$ cat src/rtl/fft32_pkg.sv
// Shared definitions for the 32-point FFT datapath: frame geometry,
// collector state encoding and the default sample type.
package fft32_pkg;

   localparam int N_POINTS          = 32;
   localparam int IDX_W             = 5;
   localparam int IN_ELEMENT_LENGTH = 8;

   typedef enum logic {
      FILL = 1'b0,
      HOLD = 1'b1
   } collector_state_t;

   typedef logic signed [IN_ELEMENT_LENGTH-1:0] sample_t;

   // True when the write index points at the last slot of a frame.
   function automatic logic is_last_idx(input logic [IDX_W-1:0] idx);
      return idx == IDX_W'(N_POINTS - 1);
   endfunction

endpackage

$ cat src/rtl/fft_sample_collector.sv
// Serial-to-parallel front end of the 32-point FFT: gathers samples
// into a shadow buffer and hands each complete frame to a held output
// bank with a one-cycle EN strobe. While the FFT core is busy with a
// completed frame, the collector parks in HOLD and back-pressures.
module fft_sample_collector
   import fft32_pkg::*;
#(
   parameter int IN_ELEMENT_LENGTH = 8
) (
   input  logic                                clk2,
   input  logic                                rst_n,
   input  logic signed [IN_ELEMENT_LENGTH-1:0] sample_in,
   input  logic                                sample_valid,
   output logic                                sample_ready,
   input  logic                                frame_sync,
   input  logic                                fft_ready,
   output logic signed [IN_ELEMENT_LENGTH-1:0] out_0,
   output logic signed [IN_ELEMENT_LENGTH-1:0] out_1,
   output logic signed [IN_ELEMENT_LENGTH-1:0] out_2,
   output logic signed [IN_ELEMENT_LENGTH-1:0] out_3,
   output logic signed [IN_ELEMENT_LENGTH-1:0] out_4,
   output logic signed [IN_ELEMENT_LENGTH-1:0] out_5,
   output logic signed [IN_ELEMENT_LENGTH-1:0] out_6,
   output logic signed [IN_ELEMENT_LENGTH-1:0] out_7,
   output logic signed [IN_ELEMENT_LENGTH-1:0] out_8,
   output logic signed [IN_ELEMENT_LENGTH-1:0] out_9,
   output logic signed [IN_ELEMENT_LENGTH-1:0] out_10,
   output logic signed [IN_ELEMENT_LENGTH-1:0] out_11,
   output logic signed [IN_ELEMENT_LENGTH-1:0] out_12,
   output logic signed [IN_ELEMENT_LENGTH-1:0] out_13,
   output logic signed [IN_ELEMENT_LENGTH-1:0] out_14,
   output logic signed [IN_ELEMENT_LENGTH-1:0] out_15,
   output logic signed [IN_ELEMENT_LENGTH-1:0] out_16,
   output logic signed [IN_ELEMENT_LENGTH-1:0] out_17,
   output logic signed [IN_ELEMENT_LENGTH-1:0] out_18,
   output logic signed [IN_ELEMENT_LENGTH-1:0] out_19,
   output logic signed [IN_ELEMENT_LENGTH-1:0] out_20,
   output logic signed [IN_ELEMENT_LENGTH-1:0] out_21,
   output logic signed [IN_ELEMENT_LENGTH-1:0] out_22,
   output logic signed [IN_ELEMENT_LENGTH-1:0] out_23,
   output logic signed [IN_ELEMENT_LENGTH-1:0] out_24,
   output logic signed [IN_ELEMENT_LENGTH-1:0] out_25,
   output logic signed [IN_ELEMENT_LENGTH-1:0] out_26,
   output logic signed [IN_ELEMENT_LENGTH-1:0] out_27,
   output logic signed [IN_ELEMENT_LENGTH-1:0] out_28,
   output logic signed [IN_ELEMENT_LENGTH-1:0] out_29,
   output logic signed [IN_ELEMENT_LENGTH-1:0] out_30,
   output logic signed [IN_ELEMENT_LENGTH-1:0] out_31,
   output logic                                EN,
   output logic                                sync_err
);

   collector_state_t                    state_q;
   logic [IDX_W-1:0]                    wr_idx_q;
   logic signed [IN_ELEMENT_LENGTH-1:0] shadow_q [N_POINTS];
   logic signed [IN_ELEMENT_LENGTH-1:0] bank_q   [N_POINTS];
   logic signed [IN_ELEMENT_LENGTH-1:0] frame_d  [N_POINTS];
   logic                                en_q;
   logic                                sync_err_q;

   logic                                xfer;
   logic [IDX_W-1:0]                    wr_ptr;

   // Ready depends on state alone so the source never sees a loop
   // through sample_valid or fft_ready.
   assign sample_ready = (state_q == FILL);
   assign xfer         = sample_valid && sample_ready;

   // A frame_sync sample always lands in slot 0, restarting the frame.
   assign wr_ptr = frame_sync ? '0 : wr_idx_q;

   // Frame image presented to the output bank: in FILL the last sample
   // bypasses the shadow so the bank updates on the accepting edge; in
   // HOLD the last sample was already parked in shadow slot 31.
   always_comb begin
      for (int k = 0; k < N_POINTS; k++) begin
         frame_d[k] = shadow_q[k];
      end
      if (state_q == FILL) begin
         frame_d[N_POINTS-1] = sample_in;
      end
   end

   // Shadow buffer: plain storage, one indexed write per accepted sample.
   // Not reset: stale content is unreachable once wr_idx returns to 0.
   always_ff @(posedge clk2) begin
      if (xfer) begin
         shadow_q[wr_ptr] <= sample_in;
      end
   end

   // Collector FSM with registered bank, EN and sync_err.
   always_ff @(posedge clk2 or negedge rst_n) begin
      if (!rst_n) begin
         state_q    <= FILL;
         wr_idx_q   <= '0;
         en_q       <= 1'b0;
         sync_err_q <= 1'b0;
         for (int k = 0; k < N_POINTS; k++) begin
            bank_q[k] <= '0;
         end
      end else begin
         en_q       <= 1'b0;
         sync_err_q <= 1'b0;
         case (state_q)
            FILL: begin
               if (xfer) begin
                  if (frame_sync) begin
                     // Restart; anything already collected is dropped.
                     wr_idx_q   <= IDX_W'(1);
                     sync_err_q <= (wr_idx_q != '0);
                  end else if (is_last_idx(wr_idx_q)) begin
                     if (fft_ready) begin
                        bank_q   <= frame_d;
                        en_q     <= 1'b1;
                        wr_idx_q <= '0;
                     end else begin
                        state_q  <= HOLD;
                     end
                  end else begin
                     wr_idx_q <= wr_idx_q + 1'b1;
                  end
               end
            end
            HOLD: begin
               if (fft_ready) begin
                  bank_q   <= frame_d;
                  en_q     <= 1'b1;
                  wr_idx_q <= '0;
                  state_q  <= FILL;
               end
            end
            default: begin
               state_q <= FILL;
            end
         endcase
      end
   end

   assign EN       = en_q;
   assign sync_err = sync_err_q;

   assign out_0  = bank_q[0];
   assign out_1  = bank_q[1];
   assign out_2  = bank_q[2];
   assign out_3  = bank_q[3];
   assign out_4  = bank_q[4];
   assign out_5  = bank_q[5];
   assign out_6  = bank_q[6];
   assign out_7  = bank_q[7];
   assign out_8  = bank_q[8];
   assign out_9  = bank_q[9];
   assign out_10 = bank_q[10];
   assign out_11 = bank_q[11];
   assign out_12 = bank_q[12];
   assign out_13 = bank_q[13];
   assign out_14 = bank_q[14];
   assign out_15 = bank_q[15];
   assign out_16 = bank_q[16];
   assign out_17 = bank_q[17];
   assign out_18 = bank_q[18];
   assign out_19 = bank_q[19];
   assign out_20 = bank_q[20];
   assign out_21 = bank_q[21];
   assign out_22 = bank_q[22];
   assign out_23 = bank_q[23];
   assign out_24 = bank_q[24];
   assign out_25 = bank_q[25];
   assign out_26 = bank_q[26];
   assign out_27 = bank_q[27];
   assign out_28 = bank_q[28];
   assign out_29 = bank_q[29];
   assign out_30 = bank_q[30];
   assign out_31 = bank_q[31];

endmodule

$ cat config.mk
export PLATFORM = asap7
export DESIGN_NAME = fft_sample_collector
export DESIGN_NICKNAME = d
export VERILOG_FILES = /design/src/rtl/fft32_pkg.sv /design/src/rtl/fft_sample_collector.sv
export SDC_FILE = /design/constraint.sdc
export NUM_CORES = 1
export LEC_CHECK = 0
export BUFFER_PORTS_ARGS = -buffer_cell BUFx4_ASAP7_75t_R
export CORE_MARGIN = 2
export CORE_UTILIZATION = 59
export CORNER = TC
export CTS_CLUSTER_DIAMETER = 15
export DETAILED_ROUTE_END_ITERATION = 16
export GPL_TIMING_DRIVEN = 0
export PLACE_DENSITY = 0.78
export RECOVER_POWER = 100
export SLEW_MARGIN = 20
export SYNTH_ARGS = -nofsm -noshare
export SYNTH_HDL_FRONTEND = slang
export SYNTH_SLANG_ARGS = --single-unit
$ cat constraint.sdc
# times in ps, capacitances in fF
create_clock -name clk2 -period 348 [get_ports clk2]
set_clock_uncertainty 15 [all_clocks]
set_input_delay 17.4 -clock clk2 [delete_from_list [all_inputs] [get_ports clk2]]
set_output_delay 17.4 -clock clk2 [all_outputs]
set_load 0.5 [all_outputs]
Yosys cells after proc, flatten, opt, wreduce, memory -nomap -nowiden
Memories as Yosys holds them, arrays and structs flattened.
Index checks and enable logic that the tools add are counted.

storage, ports and cells
  memories = 1
  word-level logic and storage cells = 73
  memory bits (writable) = 256
  bits in registers = 264

memories
  name      words  bits a word  read ports  clocked after Yosys merged registers in  write ports  line                        text
  shadow_q  32     8            32          0                                        1            fft_sample_collector.sv:55  logic signed [IN_ELEMENT_LENGTH-1:0] shadow_q [N_POINTS];

operators by class
  bitwise operators = 1
  reductions and logical operators = 3
  equal/unequal tests = 4
  muxes and demuxes = 27
  add/sub/neg operators = 1

operator list
  operator               number
  $mux W256              4
  $pmux W256 S2          1
  $mux W5                5
  $mux W1                13
  $pmux W5 S2            1
  $mux W8                1
  $add A5 B1 Y5 const B  1
  $eq A5 B5 Y1 const B   1
  $reduce_bool A5 Y1     1
  $ne A2 B1 Y1 const B   2
  $pmux W1 S2            2
  $reduce_and A3 Y1      1
  $ne A2 B2 Y1 const B   1
  $logic_and A1 B1 Y1    1
  $not A1 Y1             1

Logic depth before layout (Yosys ltp)
Gate-level depths: netlist of run 1.

  depth in word-level cells = 6
  depth in mapped cells = 9
  mapped depth without buffers = 5

Worst setup path after synthesis of run 1
OpenSTA, ideal clock, no wires.

  path type = register to register
  from = register wr_idx_q[4]
  to = register bank_q, in the netlist out_31[0]
  stages on the path, launching flop included = 9
  setup slack = 33.1 ps
  clock period less this slack = 314.9 ps
  setup time = 28.5 ps
  data arrival time = 271.4 ps
  cell sequence = DFFASRHQNx1 > BUFx2 > OR4x1 > OA31x2 > OR2x2 > BUFx6f > BUFx12f > BUFx12f > AOI22x1

between the ends
  longest elaborated chain between the ends = 3

RTL lines
  element                             line                         text
  start: declaration                  fft_sample_collector.sv:54   logic [IDX_W-1:0] wr_idx_q;
  start signal: assignment            fft_sample_collector.sv:121  wr_idx_q <= wr_idx_q + 1'b1;
  $eq A5 B5 Y1                        fft32_pkg.sv:18              return idx == IDX_W'(N_POINTS - 1);
  $ne A2 B1 Y1 (no source line)       -
  $reduce_and A3 Y1 (no source line)  -
  end signal: assignment              fft_sample_collector.sv:114  bank_q <= frame_d;
  end signal: assignment              fft_sample_collector.sv:127  bank_q <= frame_d;
  end: declaration                    fft_sample_collector.sv:56   logic signed [IN_ELEMENT_LENGTH-1:0] bank_q [N_POINTS];

No other way between the ends.
A chain may end at the register's enable or synchronous reset.

Worst setup path after layout of run 1
  from = register wr_idx_q[0]
  to = memory shadow_q[25][5]

between the ends
  longest elaborated chain between the ends = 1

RTL lines
  element           line                        text
  $mux W5           fft_sample_collector.sv:70  assign wr_ptr = frame_sync ? '0 : wr_idx_q;
  end: declaration  fft_sample_collector.sv:55

No other way between the ends.

==> results.json, run 1 <==
{
  "grt_max_degree": 81,
  "drv_slew": 92,
  "crit_path_end_kind": "flop",
  "ys_ff_latch": 520,
  "path_max_fanout": 10,
  "die_area_um2": 741,
  "regMostFlops": "shadow_q",
  "wl_m2_mm": 2.64,
  "maxCapViolCount": 0,
  "setup_tns_ps": -5.97,
  "critical_path_class": "reg2reg",
  "num_antenna_cells": 0,
  "postLayoutCellArea_um2": 378,
  "fin_crit_sh_pct": 101,
  "dieWidth_um": 27.2,
  "async_flop_share_pct": 50.8,
  "timing.hold.ws_ps": 3.73,
  "worstPathArrival_ps": 420,
  "cts_made_buffers": 26,
  "ff2ff_path_depth": 8,
  "drt-total-wl_mm": 7.47,
  "vias_per_cell": 7.32,
  "cp-start-kind": "flop",
  "cts-root-buf": "BUFx8",
  "post-dp-hpwl_mm": 5.49,
  "remaining_drc_errors": 0,
  "fillerInstances": 2656,
  "fp.dieH_um": 27.2,
  "synth_flop_cell": "DFFASRHQNx1",
  "wl_m4_um": 899,
  "clk_path_buf_depth": 3,
  "cts.clk_slew.worst_paths_ps": 32,
  "whs_path_depth": 7,
  "route.m3.wl_mm": 3.71,
  "synth.yosys.warnings": 1,
  "first_global_vias": 19598,
  "seq_area_frac_synth_pct": 55.0,
  "io_buffers": 269,
  "syn_area_per_cell_um2": 0.143,
  "critPathRequiredTime_ps": 416,
  "drive_above_1_share_pct": 32.3,
  "gp_congestion": 0.577,
  "track_usage_pct": 11.8,
  "grt_pass1_wl_mm": 11.2,
  "vdd_drop_max_v": 0.00490,
  "drt_pass1_iterations": 4,
  "hold_violations": 0,
  "syn_area_um2": 318,
  "status": "complete, but fails checks",
  "io-pin-count": 272,
  "drt-wirelength-per-cell_um": 2.46,
  "grt_overflow": 0,
  "setup_slack_ps": -4.13,
  "ys_types": 31,
  "drt_iter0_markers": 623,
  "slew_headroom_pct": -44.1,
  "clk_latency_ps": 102,
  "powerDensity_mw_per_mm2": 10100,
  "cts_tree": "built",
  "power.leakage_nw": 339,
  "ff2ff_setup_slack_ps": -4,
  "vias": 22258,
  "cts_max_level": 1,
  "min_path_type": "in2reg",
  "fp.coreArea_um2": 530,
  "layout.nets": 2864,
  "largest_reg_flops": 256,
  "rows": 85,
  "clock-sinks": 520,
  "layout_min_cycle_time_ps": 352,
  "max_freq_mhz": 2840,
  "place_area_um2": 363,
  "tightestPinTransition_ps": 461,
  "detail-route-antenna-nets": 0,
  "initial_utilization_pct": 59.9,
  "violations": "max-slew violations, negative setup slack",
  "rsz0062_at_grt": "no",
  "area_growth_pct": 19.0,
  "setup_violations": 2,
  "synth_cells": 2226
}
==> critical path: stages (launching register included) <==
cell and delay, ps:
DFFASRHQNx1 72, BUFx2 41, INVx1 22, AND4x1 31, BUFx2 39, BUFx2 45, AND3x1 31, BUFx2 19
AO21x1 14
==> power by group <==
part	internal, mW	switching (mW)
sequential	1.86	0.125
clock	0.640	0.587
combinational	0.348	0.266
total	2.85	0.978
==> logic make-up (layout without fill, tap and decap cells) <==
| family | Yosys count | in the layout | synth area share (%) |
|---|---|---|---|
| flip-flops | 520 | 520 | 55.0 |
| buffers and inverters | 601 | 983 | 10.2 |
| AND/OR/NAND/NOR | 333 | 333 | 9.32 |
| other | 1 | 264 | 0.0138 |
| AO/OA/AOI/OAI | 771 | 771 | 25.5 |
==> cell usage in the layout (no fill, tap or decap), types with 2 or more instances in the layout <==
cell type,instances
AO21x1,154
BUFx8,5
OR5x1,9
BUFx4f,7
AND3x1,147
OR4x1,6
OAI22x1,11
AOI22x1,8
AND4x1,6
OA21x2,357
BUFx6f,7
TIEHIx1,264
AOI21x1,106
OR2x2,4
INVx1,420
BUFx16f,24
BUFx2,206
OAI21x1,130
NAND2x1,126
BUFx3,33
DFFASRHQNx1,264
INVx3,4
NOR2x1,13
OR3x1,20
BUFx4,270
BUFx12f,2
BUFx24,3
DFFHQNx1,256
==> cell usage after synthesis, types with 8 or more instances <==
| master | instances | area share [%] |
|---|---|---|
| OA21x2 | 357 | 11 |
| NAND2x1 | 126 | 3.5 |
| OR5x1 | 9 | 0.33 |
| OAI22x1 | 11 | 0.50 |
| DFFASRHQNx1 | 264 | 31 |
| AOI22x1 | 8 | 0.37 |
| NOR2x1 | 13 | 0.36 |
| AOI21x1 | 106 | 3.9 |
| DFFHQNx1 | 256 | 23 |
| INVx1 | 420 | 5.8 |
| OAI21x1 | 130 | 4.8 |
| BUFx2 | 154 | 3.5 |
| AND3x1 | 147 | 4.0 |
| BUFx3 | 19 | 0.52 |
| OR3x1 | 20 | 0.55 |
| AO21x1 | 154 | 4.2 |
==> area by class of cell <==
cell class | instances | area [um2] | share of cell area, %
Multi-Input combinational cell | 1104 | 111 | 29.2
Inverter | 421 | 18.4 | 4.87
Buffer | 179 | 14.4 | 3.80
Clock inverter | 4 | 0.292 | 0.0770
Tie cell | 264 | 11.5 | 3.05
Clock buffer | 44 | 10.7 | 2.84
Timing Repair Buffer | 335 | 32.8 | 8.67
Sequential cell | 520 | 175 | 46.2
Tap cell | 170 | 4.96 | 1.31
==> per-stage QoR <==
stage	setup WS [ps]	total power, mW	cells	util, %
CTS	-3.22	3.84	3030	71.4
global placement	-5.51	2.63	2928	68.2
detailed placement	-7.09	2.64	2931	68.5
floorplan	33.1	2.39	2489	-
finish	-4.13	3.83	3041	71.4
global route	0.659	3.92	3041	71.4
==> metal layers <==
metal	share of wire (%)	global-route usage, %
M7	0	0
M3	50	24.1
M4	12	2.95
M5	3.0	2.12
M2	35	28.3
M6	0.013	0
==> worst paths after layout <==
kind / to / from
max: shadow_q[25][5]$_DFFE_PP_ / wr_idx_q[0]$_DFFE_PN0P_
min: state_q$_DFF_PN0_ / fft_ready
max reg2reg: shadow_q[25][5]$_DFFE_PP_ / wr_idx_q[0]$_DFFE_PN0P_
min reg2reg: out_0[6]$_DFFE_PN0P_ / shadow_q[0][6]$_DFFE_PP_
max in group asynchronous: out_24[1]$_DFFE_PN0P_ / rst_n
min in group asynchronous: out_14[1]$_DFFE_PN0P_ / rst_n
==> repair_timing <==
item / in CTS / in global routing
setup buffers: 1 / 9
endpoints found under the setup margin: 226 / 258
hold endpoints to repair: 468 / 0
hold buffers: 50 / 0
pin swaps: 1 / 3
Power figures use the tool's default switching activity.
==> inputs of run 2 (changes only) <==
==> constraint.sdc (replaced) <==
# times in ps, capacitances in fF
create_clock -name clk2 -period 348 [get_ports clk2]
set_clock_uncertainty 15 [all_clocks]
set_input_delay 34.8 -clock clk2 [delete_from_list [all_inputs] [get_ports clk2]]
set_output_delay 34.8 -clock clk2 [all_outputs]
set_load 0.5 [all_outputs]
==> run 2 against run 1 <==
The run ends with negative setup slack unresolved; non-clock buffer count decreased by 23; total power decreased by 0.10%; register-to-register slack improved by 3 ps; sequential share of layout area increased by 0.091 points; clock power about the same; global-route usage about the same; critical path type unchanged.
==> results.json, run 2 (same netlist as run 1, synthesis figures left out) <==
{
  "status": "complete, but fails checks",
  "violations": "negative setup slack",
  "fp.coreArea_um2": 530,
  "critical_path_class": "reg2reg",
  "cts_made_buffers": 26,
  "combPwrFrac_pct": 16.0,
  "die_area_um2": 741,
  "setup_slack_ps": -1.51,
  "power.leakage_nw": 339,
  "final_cell_mix": "INVx1, OA21x2, BUFx4",
  "worstPathArrival_ps": 408,
  "fillerInstances": 2654,
  "layout.nets": 2841,
  "p_sw_mw": 0.975,
  "gp_congestion": 0.577,
  "drt-total-wl_mm": 7.44,
  "cp.buffers_inverters": 4,
  "p_seq_share_pct": 51.9,
  "drt-wirelength-per-cell_um": 2.46,
  "wl_m4_um": 880,
  "drt_iter0_markers": 580,
  "largest_reg_flops": 256,
  "max_freq_mhz": 2860,
  "intPower_mw": 2.85,
  "setup_violations": 35,
  "clk_latency_ps": 101,
  "swShare_pct": 25.5,
  "slowest_stage": "DFFASRHQNx1",
  "cpPeakStageDelay_ps": 58,
  "p_total_mw": 3.83,
  "slew_headroom_pct": 9.35,
  "cts_tree": "built",
  "tightestPinTransition_ps": 290,
  "layout_min_cycle_time_ps": 350,
  "maxCapViolCount": 0,
  "clock-sinks": 520,
  "drt_pass1_iterations": 5,
  "cpLargestDelayFamily": "buffers and inverters",
  "initial_utilization_pct": 59.9,
  "min_path_type": "in2reg",
  "drv_slew": 0,
  "crit_path_end_kind": "flop",
  "num_antenna_cells": 0,
  "vias": 21927,
  "vdd_drop_max_v": 0.00486,
  "critPathRequiredTime_ps": 407,
  "regMostFlops": "shadow_q",
  "io-pin-count": 272,
  "fp.dieH_um": 27.2,
  "clk_path_buf_depth": 3,
  "drive_above_1_share_pct": 31.7,
  "postLayoutCoreUtil_pct": 71.2,
  "hold_violations": 0,
  "cts-root-buf": "BUFx8",
  "remaining_drc_errors": 0,
  "rsz0062_at_grt": "no",
  "dieWidth_um": 27.2,
  "grt_overflow": 0,
  "path_max_fanout": 10,
  "rows": 85,
  "route.m3.wl_mm": 3.68,
  "vias_per_cell": 7.27,
  "io_buffers": 269,
  "post-dp-hpwl_mm": 5.49,
  "cp_cell_sequence": "BUFx2 -> OR2x2 -> OA31x2 -> OR2x2 -> BUFx6f -> BUFx12f -> BUFx6f -> OA21x2",
  "post-place-ws_ps": -7.09,
  "grt_pass1_wl_mm": 11.2,
  "fin_crit_sh_pct": 100,
  "area_growth_pct": 18.8,
  "powerDensity_mw_per_mm2": 10100,
  "detail-route-antenna-nets": 0,
  "dr.max_layer_used": "M6",
  "track_usage_pct": 11.7,
  "layout_commonest_cell": "INVx1",
  "cts.clk_slew.worst_paths_ps": 28,
  "first_global_vias": 19482,
  "wl_m2_mm": 2.65,
  "grt_max_degree": 81,
  "cp-start-kind": "flop",
  "power.clock.fraction_pct": 32.0,
  "cts_max_level": 1
}
## run 2: worst paths after layout
path,slack [ps],from,endpoint,cells after the start
setup / recovery,-2,wr_idx_q[1]$_DFFE_PN0P_,out_14[4]$_DFFE_PN0P_,8
hold / removal,6,fft_ready,state_q$_DFF_PN0_,6
setup reg to reg,-2,wr_idx_q[1]$_DFFE_PN0P_,out_14[4]$_DFFE_PN0P_,8
hold reg to reg,25,shadow_q[0][6]$_DFFE_PP_,out_0[6]$_DFFE_PN0P_,1
max in group asynchronous,14,rst_n,out_24[1]$_DFFE_PN0P_,8
min in group asynchronous,45,rst_n,out_14[4]$_DFFE_PN0P_,6
## run 2: stage by stage
| stage | instances | hold slack (ps) | area [um2] | TNS [ps] |
|---|---|---|---|---|
| 3_5_place_dp | 2931 | 23.0 | 363 | -236 |
| 2_1_floorplan | 2489 | -1.36 | 329 | 0 |
| 5_1_grt | 3018 | 2.99 | 378 | 0 |
| 4_1_cts | 3009 | 2.67 | 377 | -104 |
| 6_report | 3018 | 6.45 | 378 | -25.0 |
| 3_3_place_gp | 2928 | 38.8 | 362 | -188 |
## run 2: layout make-up
type	count	area, um2	area share [%]
clock inverters	4	0.292	0.0772
flip-flops and latches	520	175	46.3
repair buffers	312	31.9	8.44
plain buffers	179	14.6	3.85
multi-input cells	1104	111	29.3
clock buffers	44	10.7	2.84
inverters	421	18.4	4.88
tie cells	264	11.5	3.06
well taps	170	4.96	1.31
## run 2: repair_timing
item | 4_1_cts | 5_1_grt
hold endpoints to repair | 295 | 0
hold buffers | 29 | 0
setup endpoints to repair | 226 | 257
pin swaps | 1 | 3
setup buffers | 1 | 9
## run 2: power groups by stage
stage                     Clock [mW]  Combinational, mW  Sequential (mW)
after floorplan                    0              0.371             2.02
after global placement             0              0.593             2.04
after detailed placement           0              0.606             2.04
after CTS                       1.23              0.615             1.99
after global routing            1.27              0.646             1.99
final                           1.23              0.613             1.99
## run 2: layer usage
layer / vias up / global-route usage (%)
M1: 8050 / -
M2: 12095 / 28.1
M3: 1564 / 24.0
M4: 214 / 3.09
M5: 4 / 2.14
M6: 0 / 0
M7: - / 0
## run 2: worst register-to-register path: cells and delay by family, from the launching register on
| family | cells | stage delay (ps) |
|---|---|---|
| buf+inv | 4 | 111 |
| simple gates | 2 | 67 |
| flops | 1 | 58 |
| compound gates | 2 | 71 |
==> inputs of run 3 (changes only) <==
--- a/config.mk
+++ b/config.mk
@@ -12,7 +12,7 @@
 export CTS_CLUSTER_DIAMETER = 15
 export DETAILED_ROUTE_END_ITERATION = 16
 export GPL_TIMING_DRIVEN = 0
-export PLACE_DENSITY = 0.78
+export PLACE_DENSITY = 0.93
 export RECOVER_POWER = 100
 export SLEW_MARGIN = 20
 export SYNTH_ARGS = -nofsm -noshare
==> run 3 against run 2 <==
The flow finishes with violations (max-slew violations); first-iteration DRC count rose by 4.7%; die area did not move; total power rose by 1.8%; design area rose by 0.23%; utilization rose by 0.16 points; sequential power barely moved; critical path type unchanged; critical endpoint is now out_13[3]$_DFFE_PN0P_; largest power group unchanged.
==> results.json, run 3 (same netlist as run 1, synthesis figures left out) <==
{
  "min_path_type": "in2reg",
  "remaining_drc_errors": 0,
  "final_cell_mix": "INVx1, OA21x2, BUFx4",
  "path_max_fanout": 10,
  "drt_iter0_markers": 607,
  "initial_utilization_pct": 59.9,
  "grt_overflow": 0,
  "post-dp-hpwl_mm": 5.60,
  "multi_input_area_um2": 111,
  "drt-wirelength-per-cell_um": 2.52,
  "slowest_stage": "DFFASRHQNx1",
  "dp_cells": 2931,
  "status": "complete, but fails checks",
  "io_buffers": 269,
  "cp-start-kind": "flop",
  "fin_crit_sh_pct": 99.2,
  "slew_headroom_pct": -41.4,
  "drv_slew": 182,
  "rows": 85,
  "drt-total-wl_mm": 7.62,
  "grt_pass1_wl_mm": 11.4,
  "violations": "max-slew violations",
  "cts-root-buf": "BUFx8",
  "power.leakage_nw": 341,
  "layout_commonest_cell": "INVx1",
  "cpPeakStageDelay_ps": 61,
  "detail-route-antenna-nets": 0,
  "cts_made_buffers": 26,
  "maxCapViolCount": 0,
  "first_global_vias": 20360,
  "vias": 22529,
  "fp.dieH_um": 27.2,
  "critPathRequiredTime_ps": 407,
  "crit_path_end_kind": "flop",
  "gp_congestion": 0.598,
  "critical_path_class": "reg2reg",
  "clock-sinks": 520,
  "drt_pass1_iterations": 4,
  "worstPathArrival_ps": 405,
  "tightestPinTransition_ps": 452,
  "cp_common_cell": "BUFx3",
  "clk_latency_ps": 103,
  "seq_area_um2": 175,
  "largest_reg_flops": 256,
  "dieWidth_um": 27.2,
  "cts_max_level": 1,
  "setup_tns_ps": 0,
  "drive_above_1_share_pct": 31.9,
  "vdd_drop_max_v": 0.00527,
  "cts_tree": "built",
  "num_antenna_cells": 0,
  "regMostFlops": "shadow_q",
  "vias_per_cell": 7.45,
  "max_freq_mhz": 2900,
  "instances_no_fill": 3023,
  "layout.nets": 2846,
  "powerDensity_mw_per_mm2": 10300,
  "hold_violations": 0,
  "layout_min_cycle_time_ps": 345,
  "die_area_um2": 741,
  "grt_max_degree": 92,
  "fillerInstances": 2172,
  "rsz0062_at_grt": "yes",
  "cts.clk_slew.worst_paths_ps": 20,
  "area_growth_pct": 19.1,
  "clk_path_buf_depth": 3,
  "io-pin-count": 272,
  "track_usage_pct": 11.9,
  "fp.coreArea_um2": 530,
  "setup_violations": 0,
  "cp_cell_sequence": "BUFx6f -> OR4x1 -> OA31x2 -> BUFx3 -> BUFx3 -> OAI21x1 -> OA21x2"
}
## run 3: cell count changes in the layout (fill, tap and decap cells not counted), sizes merged
cell     previous run  this run
INV               425       428
CKINVDC             0         2
## run 3: path summary, 6_finish.rpt
path	start	to	slack (ps)	cells past startpoint
min reg2reg	shadow_q[23][4]$_DFFE_PP_	out_23[4]$_DFFE_PN0P_	30	1
min in group asynchronous	rst_n	out_1[6]$_DFFE_PN0P_	21	7
min	sample_in[0]	shadow_q[25][0]$_DFFE_PP_	7	5
max in group asynchronous	rst_n	out_15[2]$_DFFE_PN0P_	35	8
max	wr_idx_q[2]$_DFFE_PN0P_	out_13[3]$_DFFE_PN0P_	3	7
max reg2reg	wr_idx_q[2]$_DFFE_PN0P_	out_13[3]$_DFFE_PN0P_	3	7
## run 3: cell type report
cell class / instances / area share [%]
clock buffers: 39 / 2.88
tie cells: 264 / 3.05
multi-input cells: 1104 / 29.2
clock inverters: 9 / 0.331
plain buffers: 179 / 3.83
repair buffers: 317 / 8.34
well taps: 170 / 1.31
flip-flops and latches: 520 / 46.1
inverters: 421 / 4.87
## run 3: stage by stage
step           power (mW)  worst slack, ps  hold WS, ps  utilization (%)  area, um2
4_1_cts              3.89             1.42         1.21             71.2        378
6_report             3.89             2.74         6.99             71.4        379
2_1_floorplan        2.39             33.1        -1.36                -        329
5_1_grt              3.97            -1.17         3.62             71.4        379
3_3_place_gp         2.63            -3.05         39.1             68.2        362
3_5_place_dp         2.64            -9.07         15.7             68.5        363
## run 3: layer usage
| layer | GRT usage (%) | vias to the layer above | wire (um) |
|---|---|---|---|
| M7 | 0 | - | 0 |
| M6 | 0 | 0 | 2 |
| M2 | 26.8 | 12256 | 2420 |
| M4 | 3.77 | 218 | 1120 |
| M3 | 25.5 | 1993 | 3860 |
| M5 | 2.03 | 2 | 213 |
| M1 | - | 8060 | - |
## run 3: report_power, final
group	internal [mW]	switching (mW)
clock network	0.676	0.615
logic	0.344	0.269
registers	1.86	0.128
total	2.88	1.01
## run 3: critical path, delay by kind of cell (launching register included)
kind                   cells  cell delay [ps]
DFF                        1               61
buffers and inverters      3              101
AOI/OAI and AO/OA          3               84
and+or+nand+nor            1               53
## run 3: what timing repair did
action,4_1_cts,5_1_grt
pin swaps,2,3
hold buffers,30,1
gates resized for setup,15,8
endpoints found under the setup margin,228,210
gates cloned,0,2
setup buffers,0,12
hold endpoints to repair,345,1
